## src/rtl/uart_stream_ctrl_pkg.sv

```systemverilog
// Shared UART definitions: register map, control bits, controller states, bus payload.
package uart_stream_ctrl_pkg;

    localparam int unsigned DATA_W = 8;
    localparam int unsigned ADDR_W = 3;

    // UART register addresses
    localparam logic [ADDR_W-1:0] UART_ADDR_CTRL = 3'd0;
    localparam logic [ADDR_W-1:0] UART_ADDR_RX   = 3'd1;
    localparam logic [ADDR_W-1:0] UART_ADDR_TX   = 3'd2;

    // Control register bit indices
    localparam int unsigned CTL_RX_AVAL  = 0;
    localparam int unsigned CTL_TX_BUSY  = 1;
    localparam int unsigned CTL_IRQ_ENAB = 2;

    typedef enum logic [2:0] {
        ST_IDLE,
        ST_RD_STROBE,
        ST_RD_WAIT_HI,
        ST_RD_WAIT_LO,
        ST_RD_HOLD,
        ST_EVAL,
        ST_WR,
        ST_WR_SETTLE
    } ctrl_state_e;

    // Registered UART-side bus
    typedef struct packed {
        logic              cs;
        logic              wr;
        logic              rd_strobe;
        logic [ADDR_W-1:0] addr;
        logic [DATA_W-1:0] wdata;
    } uart_bus_t;

    localparam uart_bus_t UART_BUS_IDLE = '{
        cs: 1'b1, wr: 1'b1, rd_strobe: 1'b0, addr: UART_ADDR_CTRL, wdata: '0
    };

endpackage

```

## src/rtl/uart_stream_ctrl_fifo.sv

```systemverilog
// Synchronous valid/ready FIFO with registered full/empty flags.
module sync_fifo #(
    parameter int unsigned WIDTH = 8,
    parameter int unsigned DEPTH = 4
) (
    input  logic             clock,
    input  logic             reset,
    input  logic             in_valid,
    output logic             in_ready,
    input  logic [WIDTH-1:0] in_data,
    output logic             out_valid,
    input  logic             out_ready,
    output logic [WIDTH-1:0] out_data
);

    localparam int unsigned PTR_W = $clog2(DEPTH);
    localparam int unsigned CNT_W = PTR_W + 1;

    logic [WIDTH-1:0] mem [DEPTH];
    logic [PTR_W-1:0] wr_ptr;
    logic [PTR_W-1:0] rd_ptr;
    logic [CNT_W-1:0] count_q;
    logic [CNT_W-1:0] count_d;
    logic             do_push;
    logic             do_pop;

    assign do_push  = in_valid && in_ready;
    assign do_pop   = out_valid && out_ready;
    assign out_data = mem[rd_ptr];

    // Occupancy after this cycle's transfers
    always_comb begin
        count_d = count_q;
        if (do_push && !do_pop) begin
            count_d = count_q + CNT_W'(1);
        end else if (do_pop && !do_push) begin
            count_d = count_q - CNT_W'(1);
        end
    end

    // Pointers, count and flags; pointers wrap naturally at the power-of-two depth
    always_ff @(posedge clock) begin
        if (reset) begin
            wr_ptr    <= '0;
            rd_ptr    <= '0;
            count_q   <= '0;
            in_ready  <= 1'b1;
            out_valid <= 1'b0;
        end else begin
            if (do_push) wr_ptr <= wr_ptr + PTR_W'(1);
            if (do_pop)  rd_ptr <= rd_ptr + PTR_W'(1);
            count_q   <= count_d;
            in_ready  <= (count_d != CNT_W'(DEPTH));
            out_valid <= (count_d != '0);
        end
    end

    // Storage array, no reset needed
    always_ff @(posedge clock) begin
        if (do_push) mem[wr_ptr] <= in_data;
    end

endmodule

```

## src/rtl/uart_stream_ctrl.sv

```systemverilog
// Polling bridge between host byte streams and a register-mapped UART.
module uart_stream_ctrl
    import uart_stream_ctrl_pkg::*;
#(
    parameter int unsigned TX_DEPTH   = 4,
    parameter int unsigned RX_DEPTH   = 4,
    parameter int unsigned RD_TIMEOUT = 8
) (
    input  logic              clock,
    input  logic              reset,
    input  logic              tx_valid,
    output logic              tx_ready,
    input  logic [DATA_W-1:0] tx_data,
    output logic              rx_valid,
    input  logic              rx_ready,
    output logic [DATA_W-1:0] rx_data,
    output logic              u_cs,
    output logic              u_rd_strobe,
    input  logic              u_rd_busy,
    output logic              u_wr,
    output logic [ADDR_W-1:0] u_addr,
    output logic [DATA_W-1:0] u_wdata,
    input  logic [DATA_W-1:0] u_rdata,
    output logic              err_timeout
);

    localparam int unsigned TMR_W = $clog2(RD_TIMEOUT + 1);
    localparam logic [TMR_W-1:0] TMO_LAST = TMR_W'(RD_TIMEOUT - 1);

    ctrl_state_e       state_q, state_d;
    logic [ADDR_W-1:0] rd_addr_q, rd_addr_d;
    logic [DATA_W-1:0] rdata_q, rdata_d;
    logic [TMR_W-1:0]  tmr_q, tmr_d;
    uart_bus_t         bus_q, bus_d;
    logic              err_d;
    logic              tx_pop;
    logic              tx_head_valid;
    logic [DATA_W-1:0] tx_head;
    logic              rx_push;
    logic              rx_space;

    sync_fifo #(.WIDTH(DATA_W), .DEPTH(TX_DEPTH)) u_tx_fifo (
        .clock     (clock),
        .reset     (reset),
        .in_valid  (tx_valid),
        .in_ready  (tx_ready),
        .in_data   (tx_data),
        .out_valid (tx_head_valid),
        .out_ready (tx_pop),
        .out_data  (tx_head)
    );

    sync_fifo #(.WIDTH(DATA_W), .DEPTH(RX_DEPTH)) u_rx_fifo (
        .clock     (clock),
        .reset     (reset),
        .in_valid  (rx_push),
        .in_ready  (rx_space),
        .in_data   (rdata_q),
        .out_valid (rx_valid),
        .out_ready (rx_ready),
        .out_data  (rx_data)
    );

    // Next state, FIFO strobes and next UART bus value
    always_comb begin
        state_d   = state_q;
        rd_addr_d = rd_addr_q;
        rdata_d   = rdata_q;
        tmr_d     = tmr_q;
        err_d     = 1'b0;
        tx_pop    = 1'b0;
        rx_push   = 1'b0;
        bus_d     = UART_BUS_IDLE;

        case (state_q)
            ST_IDLE: begin
                rd_addr_d = UART_ADDR_CTRL;
                state_d   = ST_RD_STROBE;
            end
            ST_RD_STROBE: begin
                tmr_d   = '0;
                state_d = ST_RD_WAIT_HI;
            end
            ST_RD_WAIT_HI: begin
                if (u_rd_busy) begin
                    tmr_d   = '0;
                    state_d = ST_RD_WAIT_LO;
                end else if (tmr_q == TMO_LAST) begin
                    err_d   = 1'b1;
                    state_d = ST_IDLE;
                end else begin
                    tmr_d = tmr_q + TMR_W'(1);
                end
            end
            ST_RD_WAIT_LO: begin
                if (!u_rd_busy) begin
                    rdata_d = u_rdata;
                    state_d = ST_RD_HOLD;
                end else if (tmr_q == TMO_LAST) begin
                    err_d   = 1'b1;
                    state_d = ST_IDLE;
                end else begin
                    tmr_d = tmr_q + TMR_W'(1);
                end
            end
            ST_RD_HOLD: begin
                if (rd_addr_q == UART_ADDR_CTRL) begin
                    state_d = ST_EVAL;
                end else begin
                    rx_push = 1'b1;
                    state_d = ST_IDLE;
                end
            end
            ST_EVAL: begin
                // Draining the UART receiver outranks transmitting; a full RX FIFO leaves the byte in the UART
                if (rdata_q[CTL_RX_AVAL] && rx_space) begin
                    rd_addr_d = UART_ADDR_RX;
                    state_d   = ST_RD_STROBE;
                end else if (!rdata_q[CTL_TX_BUSY] && tx_head_valid) begin
                    state_d = ST_WR;
                end else begin
                    state_d = ST_IDLE;
                end
            end
            ST_WR: begin
                tx_pop  = 1'b1;
                tmr_d   = '0;
                state_d = ST_WR_SETTLE;
            end
            ST_WR_SETTLE: begin
                // Two quiet cycles let the UART raise TX_BUSY before the next poll
                if (tmr_q == TMR_W'(1)) begin
                    state_d = ST_IDLE;
                end else begin
                    tmr_d = tmr_q + TMR_W'(1);
                end
            end
            default: state_d = ST_IDLE;
        endcase

        case (state_d)
            ST_RD_STROBE: begin
                bus_d.cs        = 1'b0;
                bus_d.rd_strobe = 1'b1;
                bus_d.addr      = rd_addr_d;
            end
            ST_RD_WAIT_HI, ST_RD_WAIT_LO, ST_RD_HOLD: begin
                bus_d.cs   = 1'b0;
                bus_d.addr = rd_addr_d;
            end
            ST_WR: begin
                bus_d.cs    = 1'b0;
                bus_d.wr    = 1'b0;
                bus_d.addr  = UART_ADDR_TX;
                bus_d.wdata = tx_head;
            end
            default: ;
        endcase
    end

    // State and registered outputs
    always_ff @(posedge clock) begin
        if (reset) begin
            state_q     <= ST_IDLE;
            rd_addr_q   <= UART_ADDR_CTRL;
            rdata_q     <= '0;
            tmr_q       <= '0;
            bus_q       <= UART_BUS_IDLE;
            err_timeout <= 1'b0;
        end else begin
            state_q     <= state_d;
            rd_addr_q   <= rd_addr_d;
            rdata_q     <= rdata_d;
            tmr_q       <= tmr_d;
            bus_q       <= bus_d;
            err_timeout <= err_d;
        end
    end

    assign u_cs        = bus_q.cs;
    assign u_wr        = bus_q.wr;
    assign u_rd_strobe = bus_q.rd_strobe;
    assign u_addr      = bus_q.addr;
    assign u_wdata     = bus_q.wdata;

endmodule

```

## config.mk

```make
export PLATFORM = asap7
export DESIGN_NAME = uart_stream_ctrl
export DESIGN_NICKNAME = d
export VERILOG_FILES = /design/src/rtl/uart_stream_ctrl_pkg.sv /design/src/rtl/uart_stream_ctrl_fifo.sv /design/src/rtl/uart_stream_ctrl.sv
export SDC_FILE = /design/constraint.sdc
export NUM_CORES = 1
export LEC_CHECK = 0
export ABC_CLOCK_PERIOD_IN_PS = 200
export BUFFER_PORTS_ARGS = -buffer_cell BUFx2_ASAP7_75t_R
export CAP_MARGIN = 20
export CORE_ASPECT_RATIO = 1.2
export CORE_MARGIN = 1.2
export CORE_UTILIZATION = 50
export CORNER = BC
export DETAILED_ROUTE_END_ITERATION = 10
export PLACE_DENSITY = 0.82
export SLEW_MARGIN = 30
export SYNTH_ARGS = -nofsm -noshare
export SYNTH_HDL_FRONTEND = slang
export SYNTH_SLANG_ARGS = --single-unit
```

## constraint.sdc

```tcl
# times in ps, capacitances in fF
create_clock -name clock -period 200 [get_ports clock]
set_clock_uncertainty 10 [all_clocks]
set_input_delay 20 -clock clock [delete_from_list [all_inputs] [get_ports clock]]
set_output_delay 20 -clock clock [all_outputs]
set_load 10 [all_outputs]
```

## Word-level counts from Yosys, hierarchy flattened

Memories as Yosys holds them, arrays and structs flattened. A register that Yosys moved wholly into a read port is not among the register bits.
Index checks and enable logic that the tools add are counted.

| storage, ports and cells | value |
|---|---|
| bits of input ports | 21 |
| RAM bits | 64 |
| memories | 2 |
| word-level logic and storage cells | 112 |
| output and inout bits | 25 |
| flip-flop bits (word level) | 43 |

Memory list:

| memory | words | bits a word | rd ports | clocked after Yosys merged registers in | wr ports | line | source |
|---|---|---|---|---|---|---|---|
| u_rx_fifo.mem | 4 | 8 | 1 | 1 | 1 | uart_stream_ctrl_fifo.sv:19 | `logic [WIDTH-1:0] mem [DEPTH];` |
| u_tx_fifo.mem | 4 | 8 | 1 | 1 | 1 | uart_stream_ctrl_fifo.sv:19 |  |

| operators by class | value |
|---|---|
| eq/ne operators | 18 |
| mux-type cells | 36 |
| reduce and logical (&&, ||, !) cells | 26 |
| add/subtract/negate cells | 9 |
| bitwise gates (word level) | 2 |

Operators by type and width:

| kind | number |
|---|---|
| 2-to-1 mux 3 bit | 12 |
| case mux 3 bit (8 select lines) | 1 |
| equality test 3 bit, second input constant | 6 |
| 2-to-1 mux 4 bit | 4 |
| case mux 4 bit (4 select lines) | 1 |
| 2-to-1 mux 1 bit | 13 |
| equality test 3 x 2 -> 1 bit, second input constant | 4 |
| case mux 3 bit (2 select lines) | 2 |
| logical AND 1 bit | 10 |
| adder 2 x 1 -> 2 bit, second input constant | 4 |
| adder 3 x 1 -> 3 bit, second input constant | 2 |
| equality test 3 x 1 -> 1 bit, second input constant | 2 |
| logical NOT 3 bit | 2 |
| != test 3 bit, second input constant | 2 |
| nonzero test 3 bit | 2 |
| subtractor 3 x 1 -> 3 bit, second input constant | 2 |
| logical NOT 1 bit | 5 |
| OR reduction 5 bit | 1 |
| adder 4 x 1 -> 4 bit, second input constant | 1 |
| equality test 4 x 1 -> 1 bit, second input constant | 1 |
| equality test 4 x 3 -> 1 bit, second input constant | 1 |
| 2-to-1 mux 2 bit | 2 |
| != test 2 bit, second input constant | 2 |
| nonzero test 4 bit | 1 |
| 6 further kinds | 8 |

## Longest topological paths before layout

Gate-level depths: netlist (run 1).

| logic depth | value |
|---|---|
| word-level depth | 9 |
| mapped depth | 9 |
| mapped depth without buffers | 6 |

## Modules after synthesis

From an unflattened synthesis (run 1), not the netlist that was laid out.

| unflattened totals | value |
|---|---|
| cell total of the unflattened synthesis | 629 |
| area total of the unflattened synthesis | 80.219 um^2 |

By module, submodules not included:

| module | cells an instance | times used | area an instance (um^2) | seq. area each (um^2) |
|---|---|---|---|---|
| sync_fifo | 226 | 2 | 28.854 | 12.539 |
| uart_stream_ctrl | 177 | 1 | 22.512 | 9.623 |

## Worst setup path before layout (run 1)

OpenSTA, ideal clock, no wires.

| path | value |
|---|---|
| path kind | flip-flop to flip-flop |
| start point | register u_tx_fifo.in_ready |
| end point | memory u_tx_fifo.mem[3][6] |
| data arrival time | 191.4 ps |
| setup slack | -16.5 ps |
| library setup time | 15.1 ps |
| period minus slack after synthesis | 216.5 ps |
| required time | 174.9 ps |
| buffers on the path | 3 |
| stages on the path, launching flop included | 9 |
| path through | DFFHQNx1 > INVx2 > NAND2x1 > BUFx2 > OR3x1 > BUFx2 > BUFx2 > NAND2x1 > OA21x2 |

| between the ends | value |
|---|---|
| cells in the longest elaborated chain, start to end | 3 |

Ends and longest elaborated chain:

| what | line | source |
|---|---|---|
| start: declaration | uart_stream_ctrl_fifo.sv:9 | `output logic in_ready,` |
| start signal: assignment | uart_stream_ctrl_fifo.sv:53 | `in_ready <= (count_d != CNT_W'(DEPTH));` |
| logical AND 1 bit | uart_stream_ctrl_fifo.sv:27 | `assign do_push = in_valid && in_ready;` |
| 2-to-1 mux 1 bit | uart_stream_ctrl_fifo.sv:60 | `if (do_push) mem[wr_ptr] <= in_data;` |
| 2-to-1 mux 1 bit (implied by the code) | uart_stream_ctrl_fifo.sv:60 |  |
| end: declaration | uart_stream_ctrl_fifo.sv:19 |  |

No other way between the ends.

==> results of run 1 <==
==> report_power, final <==
group / switching (W) / internal [W] / leakage (nW)
sequential: 0.0000900 / 0.00108 / 17.7
clock: 0.000423 / 0.000725 / 5.45
combinational: 0.000360 / 0.000447 / 50.5
==> per-stage QoR <==
stage	hold slack [ps]	setup slack [ps]
finish	2.28	-32.4
global route	0.164	-39.8
CTS	0.789	-30.3
detailed placement	27.6	-14.5
global placement	27.3	-11.0
floorplan	15.6	-4.13
==> final timing paths <==
| check | end | slack, ps | cells past startpoint |
|---|---|---|---|
| worst max register to register | u_rx_fifo.mem[2][0] | -12 | 7 |
| worst min register to register | u_rx_fifo.mem[1][6] | 28 | 1 |
| worst min-delay path | u_tx_fifo.mem[2][5] | 2 | 5 |
| worst max-delay path | rx_data[7] | -32 | 5 |
==> metal layers <==
metal	routed length [µm]	vias to the layer above	global-route usage [%]
M7	0	-	0
M3	849	251	18.6
M1	-	2294	-
M4	105	52	2.74
M6	0	0	0
M5	45	0	2.76
M2	512	3006	15.2
==> final cells by class <==
type	count	area, µm²
fillers	660	49.5
multi-input cells	366	37.8
flip-flops and latches	117	34.1
repair buffers	177	15.4
clock buffers	22	4.87
inverters	78	3.54
well taps	98	2.86
clock inverters	10	1.17
==> sequential cells by signal (all words and copies together), names as in the netlist, 3 cells and up, named ones only <==
register	cells
rd_addr_q	3
u_wdata	8
u_tx_fifo.count_q	3
u_addr	3
u_tx_fifo.mem	32
u_rx_fifo.mem	32
rdata_q	8
tmr_q	4
u_rx_fifo.count_q	3
state_q	3
==> critical path: stages, from the launching register on <==
cell	delay, ps
DFFHQNx1	43
BUFx10	24
NAND2x1	7
OA211x2	26
AO21x1	18
BUFx6f	17
==> synthesized netlist by cell type, drive strengths merged <==
master	n	area, µm²
AND2	21	1.90
AND3	22	1.92
AND4	4	0.408
AND5	1	0.117
AO21	25	2.19
AO31	1	0.233
AO32	1	0.117
AOI21	22	2.57
AOI211	2	0.350
AOI22	1	0.146
BUF	41	3.24
DFFHQN	117	34.1
INV	78	3.50
NAND2	88	7.76
NAND3	1	0.160
NOR2	16	1.46
NOR3	3	0.481
OA21	70	7.14
OA211	39	4.55
OAI21	7	0.816
OR2	6	0.525
OR3	14	1.24
OR4	7	0.714
OR5	3	0.350
XNOR2	6	0.977
XOR2	4	0.642
==> logic make-up after synthesis <==
logic type / Yosys count / share of synthesized area (%)
xor gates and xnor gates: 10 / 2.09
AOI/OAI and AO/OA: 168 / 23.3
and+or+nand+nor: 186 / 21.9
DFF: 117 / 44.0
buffers and inverters: 119 / 8.68
==> cells in the final DEF, fill, tap and decap left out, types with 2 or more instances in the layout <==
cell type  netlist  layout
AND2x2          20      13
AND2x4           1       8
AND3x1          22      20
AND3x4           0       2
AND4x1           4       3
AO21x1          25      25
AOI211x1         2       2
AOI21x1         22      22
BUFx10           0      17
BUFx2           36     105
BUFx24           0       3
BUFx3            2      48
BUFx4            0       2
BUFx4f           0       3
BUFx6f           3      21
DFFHQNx1       117     116
INVx1           76      74
INVx2            1       2
INVx3            0       5
INVx5            0       2
INVx6            1       4
NAND2x1         87      86
NAND2x2          1       2
NOR2x1          15      14
NOR2x2           1       2
NOR3x1           3       3
OA211x2         39      39
OA21x2          70      70
OAI21x1          7       7
OR2x2            6       6
OR3x1           13      12
OR3x2            1       3
OR4x1            7       6
OR5x1            3       3
XNOR2x2          5       5
XOR2x2           4       4
==> what timing repair did <==
item	CTS	global route
endpoints found under the hold margin	55	7
pin swaps	8	10
endpoints found under the setup margin	41	50
hold buffers	63	4
setup buffers	5	7
gates resized for setup	37	18
cloned	1	3
==> flow_metrics.tcl, run 1 <==
set metrics [dict create \
    finalHoldViolations 0 \
    dr.first_iter.drc_count 122 \
    regToRegStartpoint "state_q[1]" \
    cp_data_arrival_time_ps 202 \
    hp-class "input pin to flip-flop" \
    max-cap-violations 0 \
    ys_seq_area_share_pct 44.0 \
    cts_buffer_depth 2 \
    yosys_warnings 1 \
    outcome "complete, but fails checks" \
    layout_setup_ws_ps -32.4 \
    rsz0062_at_grt "true" \
    die_w_um 13.8 \
    overflow 0 \
    hpwl_um 975 \
    via_count 5603 \
    crit_fanout 16 \
    violations "negative setup slack" \
    cts_made_buffers 17 \
    coreArea_um2 149 \
    syn_nets 621 \
    route.detailed.drc 0 \
    post_drt_wl_per_cell_um 1.74 \
    final_cells 868 \
    finish.utilization_pct 66.8 \
    tightest_slew_ps 89.3 \
    min-delay-start "tx_data[5]" \
    synth.distinct_cells 35 \
    grt_max_degree 35 \
    power.density_nw_per_um2 31300 \
    gp_congestion 0.573 \
    design_area_um2 99.8 \
    drv_slew 0 \
    nets 778 \
    max_freq_ghz 4.30 \
    finalCritPeriodShare_pct 116 \
    viasPerCell 6.46 \
    dr.pass1.iters 4 \
    cts_max_level 4 \
    cellLeakagePower_nw 73.6 \
    clk_pin_slew_worst_paths_ps 12 \
    avgSynthCellArea_um2 0.129 \
    initial_core_util_pct 52.0 \
    critPathRequiredTime_ps 170 \
    dp_cells 753 \
    syn_area_um2 77.6 \
    fp.dieH_um 16.0 \
    setup_viol 37 \
    critical_path_class "flip-flop to output pin" \
    power_w 0.00312 \
    worstSkewPairLatency_ps 62 \
    totalWireLength_um 1510 \
    die_area_um2 221 \
    grt_pass1_vias 5419 \
    gr-usage-all-layers_pct 8.16 \
    slew-limit-headroom_pct 72.1 \
    grt_pass1_wl_um 2400 \
    placed_area_um2 85.5 \
    num_rows 49 \
    final.min_clock_period_ps 232 \
    n_antenna_cell 0 \
    syn_inst 600 \
    worstSetupStartpointType "flip-flop" \
    max-vdd-ir-drop_mv 23.8 \
    ios 46 \
    synthToLayoutAreaGrowth_pct 28.6 \
    ant_nets 0 \
    cts_num_sinks 117 \
    cts_tree "done" \
    fin_tns_setup_ps -411 \
    crit_path_end_kind "output pin" \
    ys_ff_latch 117 \
    portBuffers 45 \
    drive_above_1_share_pct 48.3 \
    root_buffer "BUFx4" \
]
Power figures use the tool's default switching activity.
==> run 2: changes to the inputs <==
GPL_TIMING_DRIVEN = 0   (was unset)
PLACE_DENSITY = 0.84   (was 0.82)
SKIP_LAST_GASP = 1   (was unset)
==> run 2 against run 1 <==
  * The flow still finishes with violations (negative setup slack)
  * Sequential power about the same
  * Die area unchanged
  * Total power shrank 7.3%
  * Sequential share of layout area increased by 0.90 points
  * Fmax up 0.86%
  * Via count decreased by 0.39%
  * Combinational power fell by 14%
  * Non-clock buffer count down 7
  * Critical path depth unchanged
  * Cell area down 2.5%
  * Hold slack lost 0.45 ps
  * Critical path type unchanged
  * Largest power group unchanged
  * Highest routed layer unchanged
==> flow_metrics.tcl, run 2 (synthesis results as in run 1) <==
set metrics [dict create \
    clk_pin_slew_worst_paths_ps 11 \
    cp_data_arrival_time_ps 200 \
    gr-usage-all-layers_pct 8.08 \
    crit_path_top_delay_cell "DFFHQNx2" \
    die_w_um 13.8 \
    dr.first_iter.drc_count 96 \
    max-cap-violations 0 \
    finalHoldViolations 0 \
    fp.dieH_um 16.0 \
    p_int_w 0.00201 \
    top_regs "u_rx_fifo.mem (32), u_tx_fifo.mem (32)" \
    post_drt_wl_per_cell_um 1.72 \
    swShare_pct 30.4 \
    max_freq_ghz 4.34 \
    n_antenna_cell 0 \
    portBuffers 44 \
    finish.utilization_pct 65.2 \
    seqPwrFrac_pct 40.7 \
    max_stage_delay_ps 48 \
    power.density_nw_per_um2 29700 \
    worst-path-buf-inv 2 \
    dr.pass1.iters 4 \
    cts_made_buffers 17 \
    mostFrequentLayoutCell "BUFx2" \
    cts_buffer_depth 2 \
    outcome "complete, but fails checks" \
    hp-class "input pin to flip-flop" \
    crit_family "flip-flops" \
    combPwrFrac_pct 23.9 \
    totalWireLength_um 1480 \
    violations "negative setup slack" \
    hold_depth 5 \
    final_cell_mix "BUFx2 (122), DFFHQNx1 (114), NAND2x1 (82)" \
    crit_cells 5 \
    via_count 5581 \
    rsz0062_at_grt "true" \
    ant_nets 0 \
    grt_pass1_vias 5412 \
    initial_core_util_pct 52.0 \
    num_rows 49 \
    overflow 0 \
    worstSkewPairLatency_ps 63 \
    critPathRequiredTime_ps 170 \
    cts_max_level 4 \
    cellLeakagePower_nw 69.5 \
    viasPerCell 6.49 \
    final.min_clock_period_ps 230 \
    drive_above_1_share_pct 48.2 \
    ios 46 \
    power_w 0.00289 \
    worstSetupStartpointType "flip-flop" \
    r2r_cells 7 \
    layout_setup_ws_ps -30.4 \
    critical_path_class "flip-flop to output pin" \
    grt_max_degree 17 \
    crit_path_end_kind "output pin" \
    max-vdd-ir-drop_mv 18.1 \
    nets 770 \
    finalCritPeriodShare_pct 115 \
    design_area_um2 97.3 \
    coreArea_um2 149 \
    setup_viol 18 \
    crit_fanout 10 \
    synthToLayoutAreaGrowth_pct 25.4 \
    root_buffer "BUFx4" \
    tightest_slew_ps 57.1 \
    cts_tree "done" \
    drv_slew 0 \
    route.detailed.drc 0 \
    slew-limit-headroom_pct 82.2 \
    switching_power_w 0.000881 \
    gp_congestion 0.576 \
    grt_pass1_wl_um 2380 \
    path_cells "BUFx6f > NAND2x1 > OA211x2 > AO21x1 > BUFx3" \
    cts_num_sinks 117 \
    placed_area_um2 83.9 \
    hpwl_um 1000 \
    holdWs_ps 1.82 \
    die_area_um2 221 \
    pwr-share-clk_pct 35.4 \
]
-- run 2: power by group through the flow --
| stage | Sequential, W | Combinational, W | Clock (W) |
|---|---|---|---|
| detailed placement | 0.00120 | 0.000609 | 0 |
| CTS | 0.00118 | 0.000668 | 0.00103 |
| global route | 0.00118 | 0.000719 | 0.00106 |
| global placement | 0.00120 | 0.000600 | 0 |
| finish | 0.00118 | 0.000693 | 0.00102 |
| floorplan | 0.00119 | 0.000544 | 0 |
-- run 2: per-stage QoR --
stage / setup TNS, ps / setup slack, ps / std cells
6_report: -267 / -30.4 / 860
5_1_grt: -376 / -36.5 / 860
4_1_cts: -250 / -31.6 / 849
3_5_place_dp: -375 / -15.0 / 742
3_3_place_gp: -337 / -14.0 / 742
2_1_floorplan: -18.8 / -4.13 / 600
-- run 2: cell type report --
cell class	count	area, µm²
timing repair buffer	133	10.3
clock inverter	13	2.06
multi-input combinational	365	37.2
buffer	37	3.44
clock buffer	19	3.72
tap	98	2.86
fill	701	52.0
sequential	117	34.2
inverter	78	3.59
-- run 2: tightest hold or removal path, delay by kind of cell --
kind / cells / cell delay [ps]
AOI/OAI and AO/OA: 1 / 16
buffers and inverters: 4 / 49
-- run 2: routing by layer --
metal | wire (µm) | vias to the layer above | global-route usage, %
M1 | - | 2277 | -
M2 | 516 | 2985 | 15.7
M3 | 814 | 268 | 18.1
M4 | 101 | 51 | 2.66
M5 | 46 | 0 | 2.39
M6 | 0 | 0 | 0
M7 | 0 | - | 0
-- run 2: timing repair --
| action | 4_1_cts | 5_1_grt |
|---|---|---|
| hold endpoints to repair | 64 | 4 |
| cloned | 0 | 3 |
| pin swaps | 5 | 5 |
| hold buffers | 65 | 3 |
| gates resized for setup | 24 | 19 |
| setup buffers | 13 | 6 |
| setup endpoints to repair | 55 | 38 |
-- run 2: worst paths after layout --
kind / slack [ps] / end / from
worst max-delay path: -30 / rx_data[6] / flip-flop
worst min-delay path: 2 / u_tx_fifo.mem[2][6] / tx_data[6]
worst max register to register: -8 / u_tx_fifo.out_valid / state_q[2]
worst min register to register: 28 / u_rx_fifo.mem[1][5] / u_rx_fifo.mem[1][5]
==> run 3: changes to the inputs <==
ABC_CLOCK_PERIOD_IN_PS = 220   (was 200)
PLACE_DENSITY = 0.81   (was 0.84)
clock period = 220 ps   (was 200 ps; I/O delays follow)
==> run 3 against run 2 <==
  * The run still ends with negative setup slack unresolved
  * Flip-flop and latch count stayed put
  * Critical endpoint is now rx_data[7]
  * Total power fell by 2.1%
  * Largest power group is now clock
  * Global-route usage about the same
==> flow_metrics.tcl, run 3 (synthesis results as in run 1) <==
set metrics [dict create \
    outcome "complete, but fails checks" \
    violations "negative setup slack" \
    synthToLayoutAreaGrowth_pct 23.2 \
    dr.pass1.iters 5 \
    worstSetupStartpointType "flip-flop" \
    hp-class "input pin to flip-flop" \
    max-vdd-ir-drop_mv 18.7 \
    fillers 712 \
    finalHoldViolations 0 \
    nets 745 \
    dp_cells 742 \
    crit-reg2reg-capture "u_rx_fifo.count_q[2]" \
    setup_viol 8 \
    worstSkewPairLatency_ps 62 \
    clk_pin_slew_worst_paths_ps 13 \
    final.min_clock_period_ps 232 \
    cts_made_buffers 17 \
    grt_pass1_wl_um 2360 \
    min-delay-start "tx_data[2]" \
    max-cap-violations 0 \
    route.detailed.drc 0 \
    cts_num_sinks 117 \
    cts_tree "done" \
    regToRegStartpoint "state_q[1]" \
    drive_above_1_share_pct 45.5 \
    critical_path_class "flip-flop to output pin" \
    critPathRequiredTime_ps 188 \
    final_cell_mix "BUFx2 (125), DFFHQNx1 (115), NAND2x1 (87)" \
    hold_end "u_tx_fifo.mem[2][2]" \
    tightest_slew_ps 55.8 \
    cp_data_arrival_time_ps 200 \
    fin_tns_setup_ps -90.7 \
    r2r_cells 8 \
    crit_fanout 10 \
    die_area_um2 221 \
    slew-limit-headroom_pct 82.5 \
    gp_congestion 0.585 \
    fp.dieH_um 16.0 \
    viasPerCell 6.53 \
    r2r_slack_ps 6 \
    max_freq_ghz 4.31 \
    overflow 0 \
    via_count 5449 \
    final_cells 835 \
    top_regs "u_rx_fifo.mem (32), u_tx_fifo.mem (32)" \
    hold_depth 5 \
    finalCritPeriodShare_pct 105 \
    num_rows 49 \
    crit_path_end_kind "output pin" \
    rsz0062_at_grt "true" \
    ant_nets 0 \
    hpwl_um 1010 \
    mostFrequentLayoutCell "BUFx2" \
    grt_pass1_vias 5354 \
    die_w_um 13.8 \
    dr.first_iter.drc_count 77 \
    root_buffer "BUFx4" \
    cellLeakagePower_nw 68.0 \
    gr-usage-all-layers_pct 8.05 \
    post_drt_wl_per_cell_um 1.69 \
    cts_max_level 4 \
    ios 46 \
    n_antenna_cell 0 \
    initial_core_util_pct 52.0 \
    totalWireLength_um 1410 \
    power.density_nw_per_um2 29600 \
    grt_max_degree 17 \
    drv_slew 0 \
    portBuffers 44 \
    cts_buffer_depth 2 \
    layout_setup_ws_ps -11.8 \
    coreArea_um2 149 \
]
[run 3: layout make-up]
cell class | count | area (µm²) | area share (%)
clock inverters | 5 | 0.437 | 0.458
inverters | 78 | 3.53 | 3.69
clock buffers | 27 | 6.08 | 6.36
plain buffers | 38 | 3.21 | 3.36
multi-input cells | 364 | 36.8 | 38.5
repair buffers | 108 | 8.56 | 8.95
well taps | 98 | 2.86 | 2.99
flip-flops and latches | 117 | 34.1 | 35.7
[run 3: critical path, stage by stage, from the launching register on]
cell      delay [ps]
DFFHQNx2          53
BUFx4f            24
OA211x2           25
AO21x1            18
BUFx6f            17
[run 3: per-layer routing]
layer	up-vias	wire [µm]	share of wire, %	GRT usage [%]
M7	-	0	0	0
M6	0	0	0	0
M5	0	40	2.8	2.47
M4	51	103	7.3	2.78
M3	265	773	55	18.3
M2	2908	489	35	15.2
M1	2225	-	-	-
[run 3: report_power, final]
group	leakage [nW]	internal (W)	switching, W
clock	6.22	0.000797	0.000360
sequential	17.8	0.000980	0.0000880
combinational	44.0	0.000318	0.000289
[run 3: per-stage QoR]
| step | hold slack [ps] | total power, W | instance area, µm² | utilization (%) | worst slack, ps |
|---|---|---|---|---|---|
| 6_report | 3.76 | 0.00283 | 95.6 | 64.0 | -11.8 |
| 5_1_grt | 2.07 | 0.00290 | 95.6 | 64.0 | -18.4 |
| 4_1_cts | 0.817 | 0.00283 | 95.0 | 63.6 | -12.7 |
| 3_5_place_dp | 27.9 | 0.00164 | 83.7 | 56.0 | -2.50 |
| 3_3_place_gp | 27.6 | 0.00163 | 83.7 | 56.0 | -1.13 |
| 2_1_floorplan | 17.6 | 0.00158 | 77.6 | - | 3.53 |
[run 3: timing repair]
item | 4_1_cts | 5_1_grt
hold endpoints to repair | 54 | 1
hold buffers | 60 | 1
setup buffers | 2 | 0
resized for setup | 17 | 26
endpoints found under the setup margin | 8 | 34
cloned | 0 | 1
[run 3: how the worst max path moves through the flow]
stage               depth (start not counted)             endpoint                from  slack [ps]
finish                                      4           rx_data[7]           flip-flop         -12
global route                                5           rx_data[5]           flip-flop         -18
CTS                                         5           rx_data[1]           flip-flop         -13
detailed placement                          8  u_rx_fifo.mem[3][0]          state_q[1]          -3
global placement                            8  u_rx_fifo.mem[3][5]          state_q[1]          -1
floorplan                                   8  u_tx_fifo.mem[3][6]  u_tx_fifo.in_ready           4
